$ cat src/rtl/hazard_pkg.sv
// Shared encodings for the pipeline hazard controller: forwarding select
// codes, branch-squash FSM state encoding and register index width.
package hazard_pkg;

  localparam int REG_W = 5;
  localparam int CNT_W = 32;

  localparam logic [1:0] FWD_RF  = 2'b00;
  localparam logic [1:0] FWD_WB  = 2'b01;
  localparam logic [1:0] FWD_MEM = 2'b10;

  typedef enum logic [1:0] {
    IDLE = 2'b00,
    SH1  = 2'b01,
    SH2  = 2'b10
  } br_state_t;

endpackage

$ cat src/rtl/hazard_fwd_sel.sv
// One operand's forwarding select. The memory stage holds the younger
// result, so it wins over writeback when both name the same register.
// Register x0 is hardwired to zero and is never a forwarding source.
module hazard_fwd_sel
  import hazard_pkg::*;
(
  input  logic [REG_W-1:0] rs_E,
  input  logic [REG_W-1:0] rd_M,
  input  logic             regwrt_M,
  input  logic [REG_W-1:0] rd_W,
  input  logic             regwrt_W,
  output logic [1:0]       frwd
);

  // Priority select: memory stage, then writeback, else register file.
  always_comb begin
    frwd = FWD_RF;
    if (regwrt_M && (rd_M == rs_E) && (rd_M != '0)) begin
      frwd = FWD_MEM;
    end else if (regwrt_W && (rd_W == rs_E) && (rd_W != '0)) begin
      frwd = FWD_WB;
    end
  end

endmodule

$ cat src/rtl/hazard_ctrl.sv
// Pipeline hazard controller: forwarding selects, load-use stall and the
// two-slot wrong-path squash after a taken branch.
// Optional feature macro: HAZARD_PERF_CNT_EN builds saturating stall/flush
// event counters; without it stall_cnt/flush_cnt read as zero.
//
// state | meaning
// IDLE  | no squash in progress, taken branches are honoured
// SH1   | first wrong-path slot after a taken branch, PC_Exmux ignored
// SH2   | second wrong-path slot, PC_Exmux ignored
module hazard_ctrl
  import hazard_pkg::*;
(
  input  logic             clk,
  input  logic             rst,
  input  logic [REG_W-1:0] rs1_D,
  input  logic [REG_W-1:0] rs2_D,
  input  logic [REG_W-1:0] rs1_E,
  input  logic [REG_W-1:0] rs2_E,
  input  logic [REG_W-1:0] RD_E,
  input  logic             resultctrl_E,
  input  logic [REG_W-1:0] RD_M,
  input  logic             regwrt_M,
  input  logic [REG_W-1:0] RD_W,
  input  logic             regwrt_W,
  input  logic             PC_Exmux,
  output logic [1:0]       FrwdA_E,
  output logic [1:0]       FrwdB_E,
  output logic             stall_F,
  output logic             stall_D,
  output logic             flush_D,
  output logic             flush_E,
  output logic             shadow,
  output logic [CNT_W-1:0] stall_cnt,
  output logic [CNT_W-1:0] flush_cnt
);

  br_state_t  r_state;
  br_state_t  w_state_nxt;
  logic [1:0] w_frwd_a;
  logic [1:0] w_frwd_b;
  logic       w_lw_stall;
  logic       w_br_eff;

  hazard_fwd_sel u_fwd_a (
    .rs_E     (rs1_E),
    .rd_M     (RD_M),
    .regwrt_M (regwrt_M),
    .rd_W     (RD_W),
    .regwrt_W (regwrt_W),
    .frwd     (w_frwd_a)
  );

  hazard_fwd_sel u_fwd_b (
    .rs_E     (rs2_E),
    .rd_M     (RD_M),
    .regwrt_M (regwrt_M),
    .rd_W     (RD_W),
    .regwrt_W (regwrt_W),
    .frwd     (w_frwd_b)
  );

  assign w_lw_stall = resultctrl_E && (RD_E != '0) &&
                      ((RD_E == rs1_D) || (RD_E == rs2_D));
  // A branch is honoured only outside the squash window; inside it the
  // branch instruction itself is wrong-path.
  assign w_br_eff   = rst && PC_Exmux && (r_state == IDLE);

  // Branch-squash state register, cleared asynchronously.
  always_ff @(posedge clk or negedge rst) begin
    if (!rst) begin
      r_state <= IDLE;
    end else begin
      r_state <= w_state_nxt;
    end
  end

  // Next-state: a taken branch opens a fixed two-slot squash window.
  always_comb begin
    w_state_nxt = IDLE;
    case (r_state)
      IDLE:    w_state_nxt = w_br_eff ? SH1 : IDLE;
      SH1:     w_state_nxt = SH2;
      SH2:     w_state_nxt = IDLE;
      default: w_state_nxt = IDLE;
    endcase
  end

  // Outputs: all forced low during reset; a taken branch overrides the
  // load-use stall because the dependent consumer is being squashed.
  always_comb begin
    FrwdA_E = FWD_RF;
    FrwdB_E = FWD_RF;
    stall_F = 1'b0;
    stall_D = 1'b0;
    flush_D = 1'b0;
    flush_E = 1'b0;
    shadow  = 1'b0;
    if (rst) begin
      FrwdA_E = w_frwd_a;
      FrwdB_E = w_frwd_b;
      stall_F = w_lw_stall && !w_br_eff;
      stall_D = w_lw_stall && !w_br_eff;
      flush_D = w_br_eff;
      flush_E = w_br_eff || w_lw_stall;
      shadow  = (r_state != IDLE);
    end
  end

`ifdef HAZARD_PERF_CNT_EN
  logic [CNT_W-1:0] r_stall_cnt;
  logic [CNT_W-1:0] r_flush_cnt;

  // Saturating event counters for stalled fetch cycles and honoured branches.
  always_ff @(posedge clk or negedge rst) begin
    if (!rst) begin
      r_stall_cnt <= '0;
      r_flush_cnt <= '0;
    end else begin
      if (stall_F && (r_stall_cnt != '1)) begin
        r_stall_cnt <= r_stall_cnt + 32'd1;
      end
      if (w_br_eff && (r_flush_cnt != '1)) begin
        r_flush_cnt <= r_flush_cnt + 32'd1;
      end
    end
  end

  assign stall_cnt = r_stall_cnt;
  assign flush_cnt = r_flush_cnt;
`else
  assign stall_cnt = '0;
  assign flush_cnt = '0;
`endif

endmodule

$ cat config.mk
export PLATFORM = ihp-sg13g2
export DESIGN_NAME = hazard_ctrl
export DESIGN_NICKNAME = d
export VERILOG_FILES = /design/src/rtl/hazard_pkg.sv /design/src/rtl/hazard_fwd_sel.sv /design/src/rtl/hazard_ctrl.sv
export SDC_FILE = /design/constraint.sdc
export NUM_CORES = 1
export LEC_CHECK = 0
export BUFFER_PORTS_ARGS = -buffer_cell sg13g2_buf_2
export CAP_MARGIN = 0
export CORE_MARGIN = 20
export CORE_UTILIZATION = 36
export CTS_CLUSTER_DIAMETER = 60
export DETAILED_ROUTE_END_ITERATION = 8
export GPL_TIMING_DRIVEN = 0
export PLACE_DENSITY = 0.87
export SLEW_MARGIN = 20
export SYNTH_ARGS = -nofsm -noshare
export SYNTH_HDL_FRONTEND = slang
export SYNTH_HIERARCHICAL = 1
export SYNTH_SLANG_ARGS = --single-unit
$ cat constraint.sdc
create_clock -name clk -period 0.8 [get_ports clk]
set_clock_uncertainty 0.05 [all_clocks]
set_input_delay 0.04 -clock clk [delete_from_list [all_inputs] [get_ports clk]]
set_output_delay 0.04 -clock clk [all_outputs]
set_load 0.01 [all_outputs]
==> qor.yml, run 1 <==
status:
  status: "finished, violations left"
  violations: "negative setup slack"
route:
  drtIter0Drc: 34
  metal4_length_um: 9
  routed-wl-metal3_um: 2240
  drt_wl_total_um: 5560
  wl_per_cell_um: 21.7
  wl_metal2_um: 3310
  ant_nets: 0
  drc: 0
  dr.pass1.iters: 2
  avgViaCountPerCell: 3.73
  via_count: 956
die:
  n_tap_cell: 0
  num_rows: 15
  die_area_sq_um: 10600
  start_util_pct: 40.3
  dieHeight_um: 103
  fp.coreArea_sq_um: 3570
  die_x_um: 103
  io_pins: 114
yosys:
  synth_top_cell_by_area: "buf_1"
  yosysSeqAreaShare_pct: 6.83
  synthMuxAreaShare_pct: 0
  synth_area_per_cell_sq_um: 10.5
  ys_dominant_reg_cell: "dfrbpq_1"
  synth.distinct_cells: 21
  synth_common_cells: "buf_1 (65), xor2_1 (22), nor3_2 (6), nor3_1 (5)"
  synth_top_area_share_pct: 32.9
  yosysMostFrequentCell: "buf_1"
  synth_comb_area_leader: "buffers and inverters"
  ys.warnings.count: 5
  synth_area_sq_um: 1440
  synth-compound-area-share_pct: 3.92
  synth_xor_area_share_pct: 26.3
  synth_cells: 137
  yosys.area_share.simple_pct: 29.2
  synth_area_leaders: "buf_1 (33%), xor2_1 (22%), dfrbpq_1 (6.8%)"
  yosys_register_bits: 2
global_routing:
  grt_pass1_vias: 1015
  gr-total-overflow: 0
  antenna_found_initial: 0
  grt_use_total_pct: 7.16
  grt_pass1_wl_um: 7930
  grt_max_degree: 9
timing:
  hold_viol: 0
  setup_ws_ns: -0.0674
  finalCritPeriodShare_pct: 108
  fmax_mhz: 1150
  relSlewSlack_pct: 93.9
  setup_violations: 4
  rsz0062_at_grt: "yes"
  worst_pin_slew_ns: 0.153
  drv_fanout: 0
  timing.hold.ws_ns: 0.165
  slew_viol_final: 0
  tns_ns: -0.192
  layout_min_cycle_time_ns: 0.867
clock_tree:
  clkLatencyLatePin_ns: 0.13
  clock_path_buffers: 2
  clkSinkCount: 2
  htreeDepth: 1
  cts_hold_buf: 0
  cts.clk_slew.worst_paths_ns: 0.03
  cts_tree: "done"
  cts_buffers: 3
  clock-root-buffer: "buf_2"
worst_setup_path:
  path_class: "reg2out"
  end_kind: "output pin"
  cp_data_arrival_time_ns: 0.78
  cp-startpoint: "r_state[0]"
  critPathLaunchType: "flop"
  cp_max_fo: 2
  r2r-start: "r_state[0]"
  worstReg2RegEnd: "r_state[0]"
  regToRegSetupSlack_ns: 0.06
  cp.required_ns: 0.71
  ff2ff_path_depth: 4
run:
  maxCapViolCount: 0
hold_path:
  hold_depth: 4
  hold_end: "r_state[0]"
  hold_start: "PC_Exmux"
  hold_path.class: "in2reg"
finish:
  largest-register: "r_state"
  reg_top3: "r_state: 2 flops"
  seqCellArea_sq_um: 102
  drive_gt1_share_pct: 27.0
  fin_cells: 256
  largest_reg_flops: 2
  fill_cells: 183
  final_nets: 299
  diodes: 0
  area_growth_pct: 85.0
  final_util_pct: 74.5
  multi_input_area_sq_um: 878
placement:
  place_congestion: 0.618
  place_hpwl_um: 4880
  port_buffers: 49
  dpl.cell_count: 250
power:
  powerDensity_nw_per_um2: 265
  p_leak_nw: 74.7
  fin_total_pwr_w: 0.000704
  ir_worst_vdd_uv: 1260
logic make-up (layout without fill, tap and decap cells):
group / Yosys count / in the layout
XOR/XNOR: 26 / 26
flip-flops: 2 / 2
AND/OR/NAND/NOR: 36 / 36
buffers and inverters: 66 / 122
other: 1 / 64
AO/OA/AOI/OAI: 6 / 6
layer usage:
metal | global-route usage [%] | vias to the layer above | share of wire (%)
Metal5 | 0 | - | 0
Metal4 | 0 | 0 | 0.16
Metal3 | 10.4 | 4 | 40
Metal2 | 19.4 | 396 | 59
Metal1 | - | 556 | -
power by group:
group,internal [W],switching [W],total (W)
logic,0.000231,0.000214,0.000446
registers,0.000145,0.00000243,0.000147
clock network,0.0000727,0.0000389,0.000112
total,0.000449,0.000255,0.000704
worst max-delay path: stages (launching register included):
cell      delay (ns)
dfrbpq_2        0.18
nor2_2          0.06
nand3_1         0.13
buf_1           0.11
o21ai_1         0.04
buf_2           0.12
timing repair:
| item | in CTS | in global routing |
|---|---|---|
| resized for setup | 14 | 9 |
| hold endpoints to repair | 0 | 0 |
| setup endpoints to repair | 8 | 8 |
| pin swaps | 23 | 10 |
| gates cloned | 0 | 0 |
| setup buffers | 3 | 1 |
final cells by class:
class,instances,share of cell area [%]
multi-input cells,68,33.1
plain buffers,64,17.5
clock buffers,3,1.03
inverters,1,0.205
flip-flops and latches,2,3.83
repair buffers,54,26.9
tie cells,64,17.5
stage by stage:
stage | instance area (sq um) | setup slack (ns)
final | 2650 | -0.0674
after global routing | 2650 | -0.117
after CTS | 2550 | -0.0261
after detailed placement | 2340 | -0.0585
after global placement | 2340 | -0.0508
after floorplan | 1890 | 0.0683
worst max path at each step:
stage | end | slack, ns | depth (start not counted)
after floorplan | stall_F | 0.07 | 5
after global placement | stall_F | -0.05 | 7
after detailed placement | stall_F | -0.06 | 7
after CTS | flush_E | -0.03 | 5
after global routing | flush_E | -0.12 | 5
final | flush_E | -0.07 | 5
cells in the final DEF, fill, tap and decap left out:
| master | count |
|---|---|
| a21oi_1 | 2 |
| a22oi_1 | 1 |
| and2_1 | 4 |
| and4_1 | 2 |
| buf_1 | 68 |
| buf_16 | 3 |
| buf_2 | 41 |
| buf_4 | 1 |
| buf_8 | 8 |
| dfrbpq_2 | 2 |
| inv_1 | 1 |
| nand2_1 | 2 |
| nand2b_2 | 1 |
| nand3_1 | 4 |
| nor2_1 | 2 |
| nor2_2 | 1 |
| nor2b_1 | 2 |
| nor3_1 | 2 |
| nor3_2 | 9 |
| nor4_1 | 2 |
| nor4_2 | 3 |
| o21ai_1 | 3 |
| or2_1 | 2 |
| tielo | 64 |
| xnor2_1 | 4 |
| xor2_1 | 22 |
No activity file was read; power rests on OpenSTA's default activity.
==> inputs of run 2 (changes only) <==
--- a/config.mk
+++ b/config.mk
@@ -13,6 +13,7 @@
 export DETAILED_ROUTE_END_ITERATION = 8
 export GPL_TIMING_DRIVEN = 0
 export PLACE_DENSITY = 0.87
+export SETUP_SLACK_MARGIN = 0.3
 export SLEW_MARGIN = 20
 export SYNTH_ARGS = -nofsm -noshare
 export SYNTH_HDL_FRONTEND = slang
==> run 2 against run 1 <==
The flow still finishes with violations (negative setup slack). Wire length grew 15%. Hold slack lost 0.046 ns. Non-clock buffer count grew 3. Maximum frequency shrank 0.18%. Cell count grew 1.2%. Clock power grew 8%. Global-route usage grew 0.39 points. Register-to-register slack gained 0.05 ns. Final area grew 4.0%. Die area is the same. Critical path depth grew 2. Largest cell class unchanged.
==> qor.yml, run 2 (synthesis gave the netlist of run 1 again) <==
route:
  drtIter0Drc: 57  # +68%
  ant_nets: 0  # unchanged
  routed-wl-metal3_um: 2490  # +11%
  avgViaCountPerCell: 4.13  # +11%
  metal4_length_um: 267  # +2900%
  dr.pass1.iters: 4  # +2
  drc: 0  # unchanged
  drt_wl_total_um: 6370  # +15%
  wl_per_cell_um: 24.6  # +13%
  wl_metal2_um: 3610  # +9.1%
  via_count: 1070  # +12%
power:
  seq_power_share_pct: 19.6  # -1.3 points
  power.switching_w: 0.000281  # +9.9%
  switching_share_pct: 37.5  # +1.2 points
  comb_power_share_pct: 64.2  # +0.9 points
  ir_worst_vdd_uv: 2520  # +100%
  cellInternalPower_w: 0.000468  # +4.3%
  fin_total_pwr_w: 0.000749  # +6.3%
  p_leak_nw: 71.6  # -4.2%
  power_frac_clock_pct: 16.2  # +0.4 points
  powerDensity_nw_per_um2: 271  # +2.2%
placement:
  dpl.cell_count: 250  # unchanged
  place_hpwl_um: 4920  # +0.71%
  placed_area_sq_um: 2360  # +0.54%
  place_congestion: 0.595  # -3.7%
  port_buffers: 49  # unchanged
timing:
  relSlewSlack_pct: 94.0  # about the same
  layout_min_cycle_time_ns: 0.869  # +0.00152 ns
  worst_pin_slew_ns: 0.151  # -0.00182 ns
  rsz0062_at_grt: "yes"
  slew_viol_final: 0  # unchanged
  timing.hold.ws_ns: 0.120  # -0.0459 ns
  drv_fanout: 0  # unchanged
  finalCritPeriodShare_pct: 109  # +0.19 points
  setup_violations: 6  # +2
  fmax_mhz: 1150  # -0.18%
  hold_viol: 0  # unchanged
  setup_ws_ns: -0.0689  # -0.00152 ns
clock_tree:
  clkSinkCount: 2  # unchanged
  cts_tree: "done"
  clock-root-buffer: "buf_2"
  clkLatencyLatePin_ns: 0.14  # about the same
  htreeDepth: 1  # unchanged
  cts.clk_slew.worst_paths_ns: 0.03  # about the same
  cts_buffers: 3  # unchanged
  clock_path_buffers: 2  # unchanged
die:
  io_pins: 114  # unchanged
  num_rows: 15  # unchanged
  die_area_sq_um: 10600  # unchanged
  start_util_pct: 40.3  # unchanged
  fp.coreArea_sq_um: 3570  # unchanged
  n_tap_cell: 0  # unchanged
  die_x_um: 103  # unchanged
  dieHeight_um: 103  # unchanged
worst_setup_path:
  end_kind: "output pin"
  cp_data_arrival_time_ns: 0.78  # about the same
  regToRegSetupSlack_ns: 0.11  # +0.05 ns
  critPathLaunchType: "input port"
  path_class: "in2out"
  worstReg2RegEnd: "r_state[0]"
  r2r-start: "r_state[0]"
  cp.required_ns: 0.71  # about the same
  ff2ff_path_depth: 4  # unchanged
  cp_max_fo: 4  # +2
finish:
  diodes: 0  # unchanged
  mostFrequentLayoutCells: "buf_1 (72), tielo (64), buf_2 (38), xor2_1 (22)"
  final_nets: 302  # +1.0%
  area_growth_pct: 92.4
  drive_gt1_share_pct: 27.0  # +0.074 points
  reg_top3: "r_state: 2 flops"
  largest-register: "r_state"
  fin_cells: 259  # +1.2%
  final_area_sq_um: 2760  # +4.0%
  largest_reg_flops: 2  # unchanged
  layout_commonest_cell: "buf_1"
global_routing:
  antenna_found_initial: 0  # unchanged
  grt_max_degree: 9  # unchanged
  grt_pass1_vias: 1071  # +5.5%
  metal4_usage_pct: 0.545  # +0.55 points
  grt_use_metal2_pct: 20.0  # +0.59 points
  busiest_layer: "Metal2"
  use_metal3_pct: 10.9  # +0.51 points
  gr-total-overflow: 0  # unchanged
  grt_pass1_wl_um: 8320  # +4.9%
  grt_use_total_pct: 7.55  # +0.39 points
status:
  violations: "negative setup slack"
  status: "finished, violations left"
hold_path:
  hold_end: "r_state[0]"
  hold_start: "PC_Exmux"
  hold_depth: 4  # unchanged
  hold_path.class: "in2reg"
run:
  maxCapViolCount: 0  # unchanged
run 2: area by class of cell:
cell class              count  area [sq um]
multi-input cells          68           882
repair buffers             56           807
fillers                   174           804
plain buffers              65           472
tie cells                  64           464
flip-flops and latches      2           102
clock buffers               3          27.2
inverters                   1          7.26
run 2: worst max-delay path by stage:
stage | from | to | slack (ns) | depth (start not counted)
3_3_place_gp | rs2_E[4] | FrwdB_E[0] | -0.02 | 7
4_1_cts | r_state[1] | stall_F | -0.007 | 6
5_1_grt | RD_W[4] | FrwdB_E[0] | -0.14 | 7
3_5_place_dp | rs2_E[0] | FrwdB_E[0] | -0.02 | 7
6_report | RD_W[4] | FrwdB_E[0] | -0.07 | 7
2_1_floorplan | RD_E[3] | stall_F | 0.16 | 5
run 2: stage by stage:
| step | setup WS, ns | util [%] | TNS (ns) |
|---|---|---|---|
| 2_1_floorplan | 0.157 | - | 0 |
| 3_3_place_gp | -0.0217 | 65.9 | -0.0229 |
| 3_5_place_dp | -0.0222 | 66.1 | -0.0354 |
| 4_1_cts | -0.00721 | 75.0 | -0.0124 |
| 5_1_grt | -0.137 | 77.5 | -0.572 |
| 6_report | -0.0689 | 77.5 | -0.239 |
run 2: power groups by stage:
stage | sequential (W) | combinational (W) | clock [W]
6_report | 0.000147 | 0.000481 | 0.000121
5_1_grt | 0.000147 | 0.000521 | 0.000136
4_1_cts | 0.000145 | 0.000420 | 0.000108
3_5_place_dp | 0.000146 | 0.000354 | 0
3_3_place_gp | 0.000146 | 0.000346 | 0
2_1_floorplan | 0.000146 | 0.000227 | 0
run 2: layer usage:
| metal | up-vias | share of wire [%] |
|---|---|---|
| Metal1 | 566 | - |
| Metal2 | 454 | 57 |
| Metal3 | 50 | 39 |
| Metal4 | 0 | 4.2 |
| Metal5 | - | 0 |
run 2: critical path: stages:
cell and delay, ns:
buf_16 0.06, xor2_1 0.12, nor3_2 0.14, nand3_1 0.14
nor3_2 0.11, and2_1 0.10, buf_2 0.08
run 2: repair_timing:
item	CTS	global route
gates resized for setup	19	7
setup buffers	4	2
setup endpoints to repair	10	11
pin swaps	24	12
hold buffers	0	0
==> inputs of run 3 (changes only) <==
==> constraint.sdc (replaced) <==
create_clock -name clk -period 0.8 [get_ports clk]
set_clock_uncertainty 0.05 [all_clocks]
set_input_delay 0.24 -clock clk [delete_from_list [all_inputs] [get_ports clk]]
set_output_delay 0.24 -clock clk [all_outputs]
set_load 0.01 [all_outputs]
==> run 3 against run 2 <==
The run still ends with negative setup slack unresolved. Maximum frequency down 32%. Setup slack worse by 0.41 ns. Combinational power up 21%. Clock-buffer cell count unchanged. Die area unchanged. Core utilization up 10 points. Final area up 13%. Sequential share of layout area down 0.43 points. Critical path type unchanged. Critical endpoint unchanged. Highest routed layer unchanged.
==> qor.yml, run 3 (synthesis gave the netlist of run 1 again) <==
status:
  status: "finished, violations left"
  violations: "negative setup slack"
worst_setup_path:
  critPathBufInv: 2  # unchanged
  crit_chain: "buf_4 -> nor4_2 -> o21ai_1 -> and4_2 -> nor3_2 -> and2_1 -> buf_2"
  cp_data_arrival_time_ns: 0.99  # +0.21 ns
  ff2ff_path_depth: 3  # -1
  cpMaxStageDelayCell: "nor4_2"
  r2r-start: "r_state[0]"
  slowest_delay_ns: 0.17  # +0.03 ns
  cp.required_ns: 0.51  # -0.20 ns
  worstReg2RegEnd: "r_state[0]"
  regToRegSetupSlack_ns: 0.15  # +0.04 ns
  path_delay_family: "simple AND/OR/NAND/NOR gates"
  critPathLaunchType: "input port"
  path_class: "in2out"
  end_kind: "output pin"
  cp_max_fo: 4  # unchanged
timing:
  worst_pin_slew_ns: 0.164  # +0.0129 ns
  relSlewSlack_pct: 93.5  # -0.52 points
  hold_viol: 0  # unchanged
  fmax_mhz: 779  # -32%
  setup_violations: 9  # +3
  setup_ws_ns: -0.483  # -0.414 ns
  layout_min_cycle_time_ns: 1.28  # +0.414 ns
  drv_fanout: 0  # unchanged
  finalCritPeriodShare_pct: 160  # +52 points
  slew_viol_final: 0  # unchanged
  timing.hold.ws_ns: 0.256  # +0.137 ns
  tns_ns: -3.48  # -3.24 ns
  rsz0062_at_grt: "yes"
route:
  drtIter0Drc: 146  # +160%
  drc: 0  # unchanged
  avgViaCountPerCell: 4.69  # +14%
  wl_per_cell_um: 29.9  # +22%
  via_count: 1216  # +14%
  ant_nets: 0  # unchanged
  dr.pass1.iters: 4  # unchanged
  drt_wl_total_um: 7750  # +22%
die:
  start_util_pct: 40.3  # unchanged
  die_area_sq_um: 10600  # unchanged
  die_x_um: 103  # unchanged
  num_rows: 15  # unchanged
  dieHeight_um: 103  # unchanged
  io_pins: 114  # unchanged
  fp.coreArea_sq_um: 3570  # unchanged
  n_tap_cell: 0  # unchanged
clock_tree:
  clkLatencyLatePin_ns: 0.14  # about the same
  clock-root-buffer: "buf_2"
  cts_tree: "done"
  cts.clk_slew.worst_paths_ns: 0.02  # about the same
  htreeDepth: 1  # unchanged
  clock_path_buffers: 2  # unchanged
  clkSinkCount: 2  # unchanged
  cts_buffers: 3  # unchanged
hold_path:
  hold_path.class: "reg2reg"
  hold_depth: 1  # -3
  hold_start: "r_state[1]"
  hold_end: "r_state[1]"
placement:
  placed_area_sq_um: 2360  # +0.15%
  place_congestion: 0.591  # -0.76%
  dpl.cell_count: 250  # unchanged
  place_hpwl_um: 4860  # -1.1%
  port_buffers: 49  # unchanged
global_routing:
  antenna_found_initial: 0  # unchanged
  grt_use_total_pct: 7.92  # +0.37 points
  grt_max_degree: 9  # unchanged
  gr-total-overflow: 0  # unchanged
  grt_pass1_wl_um: 8710  # +4.8%
  grt_pass1_vias: 1052  # -1.8%
run:
  maxCapViolCount: 0  # unchanged
finish:
  fill_cells: 118  # -32%
  layout_commonest_cell: "buf_1"
  largest-register: "r_state"
  fin_cells: 259  # unchanged
  final_nets: 302  # unchanged
  mostFrequentLayoutCells: "buf_1 (69), tielo (64), buf_2 (28), xor2_1 (22), buf_16 (13)"
  final_area_sq_um: 3120  # +13%
  largest_reg_flops: 2  # unchanged
  drive_gt1_share_pct: 29.0  # +1.9 points
  area_growth_pct: 118
  diodes: 0  # unchanged
  reg_top3: "r_state: 2 flops"
power:
  fin_total_pwr_w: 0.000850  # +13%
  ir_worst_vdd_uv: 3020  # +20%
  p_leak_nw: 66.8  # -6.7%
  powerDensity_nw_per_um2: 272  # +0.30%
==> run 3: worst reg2reg max path, delay by kind of cell (launching register included) <==
family / cells / stage delay (ns)
simple gates: 2 / 0.21
flops: 1 / 0.20
buf+inv: 1 / 0.08
==> run 3: power by group <==
part / total [W] / switching [W] / internal, W
sequential: 0.000149 / 0.00000440 / 0.000145
clock: 0.000118 / 0.0000455 / 0.0000729
combinational: 0.000582 / 0.000255 / 0.000327
total: 0.000850 / 0.000305 / 0.000545
==> run 3: routing by layer <==
| layer | part of all wire [%] | wire (um) | vias up | track usage, % |
|---|---|---|---|---|
| Metal1 | - | - | 568 | - |
| Metal2 | 55 | 4280 | 580 | 21.8 |
| Metal3 | 39 | 2980 | 68 | 11.3 |
| Metal4 | 6.2 | 483 | 0 | 0 |
| Metal5 | 0 | 0 | - | 0 |
==> run 3: cell type report <==
type	count	area, sq um	area share (%)
clock buffer	3	27.2	0.871
sequential	2	102	3.25
timing repair buffer	56	1160	37.0
multi-input combinational	68	895	28.6
tie	64	464	14.9
inverter	1	7.26	0.232
buffer	65	472	15.1
==> run 3: how the worst max path moves through the flow <==
stage,cells past startpoint,startpoint,to,slack (ns)
2_1_floorplan,5,RD_E[3],stall_F,-0.24
3_3_place_gp,7,rs2_E[0],FrwdB_E[0],-0.42
3_5_place_dp,7,rs2_E[0],FrwdB_E[0],-0.45
4_1_cts,7,RD_M[1],FrwdB_E[0],-0.40
5_1_grt,7,rs2_E[0],FrwdB_E[0],-0.55
6_report,7,rs2_E[0],FrwdB_E[0],-0.48
==> run 3: per-stage QoR <==
step,worst slack [ns],util [%]
floorplan,-0.243,-
global placement,-0.422,66.0
detailed placement,-0.446,66.2
CTS,-0.399,78.5
global route,-0.548,87.6
finish,-0.483,87.6
==> run 3: what timing repair did <==
| action | in CTS | in global routing |
|---|---|---|
| hold buffers | 0 | 0 |
| pin swaps | 31 | 10 |
| setup buffers | 2 | 4 |
| resized for setup | 29 | 22 |
| endpoints found under the setup margin | 12 | 10 |
